[src/rtl/inv_key_schedule_seq.sv]
// inv_key_schedule_seq: iterative AES-128 round-key feeder emitting round keys 10 down to 0
module inv_key_schedule_seq #(
   parameter int NUM_ROUNDS = 10
) (
   input  logic         clk,
   input  logic         rst_n,
   input  logic         key_valid,
   output logic         key_ready,
   input  logic [127:0] cipher_key,
   output logic         rk_valid,
   input  logic         rk_ready,
   output logic [127:0] round_key,
   output logic [3:0]   round_idx,
   output logic         last,
   output logic         busy
);

   if (NUM_ROUNDS != 10) begin : g_cfg_err
      $error("inv_key_schedule_seq: only NUM_ROUNDS = 10 (AES-128) is supported");
   end

   localparam logic [3:0] LAST_RND = 4'(NUM_ROUNDS);

   typedef enum logic [1:0] {IDLE, EXPAND, EMIT} state_t;

   state_t       state_q, state_d;
   logic [127:0] key_q, key_d;
   logic [3:0]   cnt_q, cnt_d;
   logic [31:0]  w0, w1, w2, w3, w3p, sel, rot, sw, t;
   logic [127:0] fwd, bwd;

   function automatic logic [7:0] gmul(input logic [7:0] a, input logic [7:0] b);
      logic [7:0] p, x;
      p = 8'h00;
      x = a;
      for (int k = 0; k < 8; k++) begin
         if (b[k]) p = p ^ x;
         x = {x[6:0], 1'b0} ^ (x[7] ? 8'h1b : 8'h00);
      end
      return p;
   endfunction

   // S-box as GF(2^8) inverse (a^254) followed by the AES affine transform
   function automatic logic [7:0] sbox(input logic [7:0] a);
      logic [7:0] p, r;
      p = a;
      r = 8'h01;
      for (int k = 0; k < 7; k++) begin
         p = gmul(p, p);
         r = gmul(r, p);
      end
      return r ^ {r[6:0], r[7]} ^ {r[5:0], r[7:6]} ^ {r[4:0], r[7:5]} ^ {r[3:0], r[7:4]} ^ 8'h63;
   endfunction

   function automatic logic [7:0] rcon(input logic [3:0] r);
      case (r)
         4'd1:    return 8'h01;
         4'd2:    return 8'h02;
         4'd3:    return 8'h04;
         4'd4:    return 8'h08;
         4'd5:    return 8'h10;
         4'd6:    return 8'h20;
         4'd7:    return 8'h40;
         4'd8:    return 8'h80;
         4'd9:    return 8'h1b;
         4'd10:   return 8'h36;
         default: return 8'h00;
      endcase
   endfunction

   assign {w0, w1, w2, w3} = key_q;
   assign w3p = w3 ^ w2;
   assign sel = (state_q == EMIT) ? w3p : w3;
   assign rot = {sel[23:0], sel[31:24]};

   for (genvar i = 0; i < 4; i++) begin : g_sbox
      assign sw[8*i +: 8] = sbox(rot[8*i +: 8]);
   end

   assign t   = sw ^ {rcon(cnt_q), 24'h0};
   assign fwd = {w0 ^ t, w1 ^ w0 ^ t, w2 ^ w1 ^ w0 ^ t, w3 ^ w2 ^ w1 ^ w0 ^ t};
   assign bwd = {w0 ^ t, w1 ^ w0, w2 ^ w1, w3p};

   // State, key and shared round counter registers
   always_ff @(posedge clk or negedge rst_n) begin
      if (!rst_n) begin
         state_q <= IDLE;
         key_q   <= '0;
         cnt_q   <= '0;
      end else begin
         state_q <= state_d;
         key_q   <= key_d;
         cnt_q   <= cnt_d;
      end
   end

   // Next state: load, expand forward to round 10, then step backwards per handshake
   always_comb begin
      state_d = state_q;
      key_d   = key_q;
      cnt_d   = cnt_q;
      case (state_q)
         IDLE: if (key_valid) begin
            key_d   = cipher_key;
            cnt_d   = 4'd1;
            state_d = EXPAND;
         end
         EXPAND: begin
            key_d = fwd;
            if (cnt_q == LAST_RND) state_d = EMIT;
            else cnt_d = cnt_q + 4'd1;
         end
         EMIT: if (rk_ready) begin
            if (cnt_q != 4'd0) begin
               key_d = bwd;
               cnt_d = cnt_q - 4'd1;
            end else begin
               state_d = IDLE;
            end
         end
         default: state_d = IDLE;
      endcase
   end

   // Outputs decoded from registered state only
   always_comb begin
      key_ready = (state_q == IDLE);
      busy      = (state_q != IDLE);
      rk_valid  = (state_q == EMIT);
      round_idx = rk_valid ? cnt_q : 4'd0;
      last      = rk_valid && (cnt_q == 4'd0);
      round_key = key_q;
   end

endmodule
[config.mk]
export PLATFORM = asap7
export DESIGN_NAME = inv_key_schedule_seq
export DESIGN_NICKNAME = d
export VERILOG_FILES = /design/src/rtl/inv_key_schedule_seq.sv
export SDC_FILE = /design/constraint.sdc
export NUM_CORES = 2
export LEC_CHECK = 0
export BUFFER_PORTS_ARGS = -buffer_cell BUFx2_ASAP7_75t_R
export CORE_ASPECT_RATIO = 1.75
export CORE_MARGIN = 2.5
export CORE_UTILIZATION = 65
export CORNER = BC
export DETAILED_ROUTE_END_ITERATION = 6
export PLACE_DENSITY = 0.93
export SKIP_LAST_GASP = 1
export SYNTH_ARGS = -nofsm -noshare
export SYNTH_HDL_FRONTEND = slang
export SYNTH_SLANG_ARGS = --single-unit
[constraint.sdc]
# times in ps, capacitances in fF
create_clock -name clk -period 1550 [get_ports clk]
set_input_delay 232.5 -clock clk [delete_from_list [all_inputs] [get_ports clk]]
set_output_delay 232.5 -clock clk [all_outputs]
set_load 10 [all_outputs]
==> flow_summary.yaml <==
run_status:
  status: "complete, but fails checks"
  violations: "setup timing"
worst_setup_path:
  cp_data_arrival_time_ps: 1615
  crit_fanout: 18
  criticalPathCategory: "flop to flop"
  crit_top_cell: "XNOR2x2"
  cpMaxStageDelayCell: "OR4x2"
  required_ps: 1586
  crit_family: "XOR/XNOR gates"
  endpoint_kind: "flop"
  start_kind: "flop"
  cp.buffers_inverters: 10
  max_stage_delay_ps: 52
floorplanning:
  die_area_um2: 2179
  initial_core_util_pct: 65.54
  coreArea_um2: 1708
  die_w_um: 36.37
  rows: 202
  die_h_um: 59.90
  top_level_ports: 268
yosys:
  syn_area_um2: 1120
  synth_warnings: 1
  synth_cell_types: 62
  avgSynthCellArea_um2: 0.1246
  synth_flop_cell: "DFFASRHQNx1"
  synth_seq_cells: 134
  syn_inst: 8988
  ys_seq_area_share_pct: 4.537
  async_reset_ff_share_pct: 100.0
timing:
  final.setup_skew_ps: 12.08
  setup_viol: 56
  maxSlewViolCount: 0
  hold_viol: 0
  whs_ps: 46.37
  post-route-period-util_pct: 101.9
  min_period_ps: 1579
  slew_headroom_pct: 18.92
  grt_setup_unrepaired: "yes"
  tightest_slew_ps: 259.5
  fmax_mhz: 633.4
  setup_slack_ps: -28.78
placed_design:
  routabilityCongestion: 0.6741
  dp_slack_ps: -37.46
  dp.cells: 9778
  placed_cell_area_um2: 1149
  hpwl_um: 24890
  io_buffers: 267
cts:
  clkLatencyLatePin_ps: 59
  cts_buffers: 17
  clock_path_buffers: 2
  clkTransAtPathRegs_ps: 11
  cts-root-buf: "BUFx16f"
  ctsHoldBuffers: 0
  cts_sinks: 134
  cts_tree: "built"
  htree_levels: 4
drt:
  wl_um: 35050
  ant_nets: 0
  via_per_inst: 9.520
  wl_per_cell_um: 3.420
  drtIter0Drc: 2421
  dr.pass1.iters: 5
  num_vias: 97570
  route.detailed.drc: 0
worst_hold_path:
  hp-class: "flop to flop"
cells_and_area:
  register_area_um2: 50.80
  final_net_count: 9865
  fin_area_um2: 1210
  drive_gt1_share_pct: 60.75
  n_antenna_cell: 0
  multi_input_area_um2: 1021
  finalNonFillerCells: 10250
  syn_to_final_growth_pct: 8.122
  n_fill_cell: 5630
global_route:
  track_usage_pct: 16.05
  grt_pass1_vias: 83630
  grt_overflow: 0
  grt_pass1_wl_um: 45480
  grt_max_degree: 74
job:
  max_cap_viol_count: 0
-- placed cells by master (no fill, tap or decap), types with 29 or more instances in the layout --
cell / Yosys / routed
AO21x2: 14 / 46
NAND2x2: 6 / 29
BUFx3: 69 / 679
OR2x2: 74 / 73
AOI21x1: 116 / 116
XNOR2x2: 2057 / 2057
AND3x1: 425 / 412
XNOR2x1: 125 / 134
OR3x1: 350 / 319
AO22x1: 101 / 93
OA21x2: 388 / 388
AO221x1: 65 / 65
INVx1: 322 / 318
OAI21x1: 182 / 182
XOR2x2: 394 / 394
OR4x1: 132 / 122
NOR3x1: 110 / 106
AOI211x1: 71 / 71
AND4x1: 142 / 130
NOR2x1: 212 / 209
TIEHIx1: 1 / 134
AND2x2: 965 / 943
BUFx6f: 31 / 70
OA211x2: 383 / 383
DFFASRHQNx1: 134 / 134
OA31x2: 37 / 37
AO211x2: 219 / 219
AOI22x1: 117 / 117
NAND2x1: 417 / 394
AO31x2: 36 / 36
OR3x2: 26 / 57
AO21x1: 629 / 599
BUFx2: 288 / 266
NAND3x1: 99 / 87
-- synthesized netlist by cell type (69+ instances only) --
library cell  instances  share of area, %
AOI211x1             71               1.1
NOR2x1              212               1.7
AND4x1              142               1.3
OA211x2             383               4.0
AO22x1              101               1.2
OA21x2              388               3.5
AO211x2             219               4.6
OR3x1               350               2.7
INVx1               322               1.3
NOR3x1              110               1.6
NAND3x1              99               1.4
AO21x1              629               4.9
AND2x2              965               7.5
XNOR2x2            2057                29
XOR2x2              394               5.6
DFFASRHQNx1         134               4.5
NAND2x1             417               3.3
OR2x2                74              0.58
AOI21x1             116               1.2
BUFx3                69              0.54
OR4x1               132               1.2
XNOR2x1             125               2.0
AND3x1              425               3.3
BUFx2               288               1.9
OAI21x1             182               1.9
AOI22x1             117               1.5
-- worst register-to-register path: cells and delay by family, from the launching register on --
kind	cells	stage delay, ps
AO/OA/AOI/OAI	12	309
XOR/XNOR	24	675
buffers and inverters	10	170
flip-flops	1	47
AND/OR/NAND/NOR	15	357
-- per-layer routing --
metal | GRT usage [%] | routed length (um) | vias to the layer above
M1 | - | - | 32730
M2 | 26.99 | 8124 | 51270
M3 | 38.40 | 18850 | 11100
M4 | 4.389 | 4927 | 2327
M5 | 6.611 | 2942 | 103
M6 | 0.06794 | 66 | 46
M7 | 0.5008 | 139 | -
-- cell type report --
cell class | instances | area share [%]
flip-flops and latches | 134 | 4.196
clock inverters | 11 | 0.1397
repair inverters | 1 | 0.004818
multi-input cells | 8071 | 84.35
clock buffers | 20 | 0.6576
repair buffers | 1041 | 7.724
inverters | 331 | 1.223
well taps | 506 | 1.219
tie cells | 134 | 0.4842
-- final timing paths --
| path | cells after the start | from | slack [ps] | to |
|---|---|---|---|---|
| min in group asynchronous | 1 | rst_n | 213 | round_key[89]$_DFFE_PN0P_ |
| worst max register to register | 61 | state_q[0]$_DFFE_PN0P_ | -29 | round_key[5]$_DFFE_PN0P_ |
| worst max-delay path | 61 | state_q[0]$_DFFE_PN0P_ | -29 | round_key[5]$_DFFE_PN0P_ |
| worst min-delay path | 1 | round_key[113]$_DFFE_PN0P_ | 46 | round_key[113]$_DFFE_PN0P_ |
| worst min register to register | 1 | round_key[113]$_DFFE_PN0P_ | 46 | round_key[113]$_DFFE_PN0P_ |
| max in group asynchronous | 2 | rst_n | 1201 | round_key[51]$_DFFE_PN0P_ |
-- stage by stage --
stage / TNS, ps / utilization [%]
5_1_grt: -1065 / 70.86
4_1_cts: 0 / 68.46
2_1_floorplan: 0 / -
3_3_place_gp: -279.0 / 67.28
6_report: -616.7 / 70.86
3_5_place_dp: -1216 / 67.28
-- sequential cells by signal (all words and copies together), names as in the netlist --
register   cells
round_key    128
cnt_q          4
state_q        2
-- cells by family (layout without fill, tap and decap cells) --
logic type,after synthesis,after routing,synth area share (%)
flops,134,134,4.537
other cells,1,134,0.003907
xor+xnor,2576,2589,37.06
simple gates,3026,3026,25.63
buf+inv,797,1404,5.105
compound gates,2451,2453,27.61
fa+ha+maj,3,3,0.04819
-- timing repair --
| action | in CTS | in global routing |
|---|---|---|
| pin swaps | 74 | 338 |
| setup buffers | 80 | 341 |
| gates resized for setup | 58 | 176 |
| setup endpoints to repair | 109 | 117 |
| cloned | 3 | 17 |
| endpoints found under the hold margin | 0 | 0 |
Power is left out: the tool's default activity adds up to more than one toggle a clock period on the data nets, which glitch-free logic cannot reach.
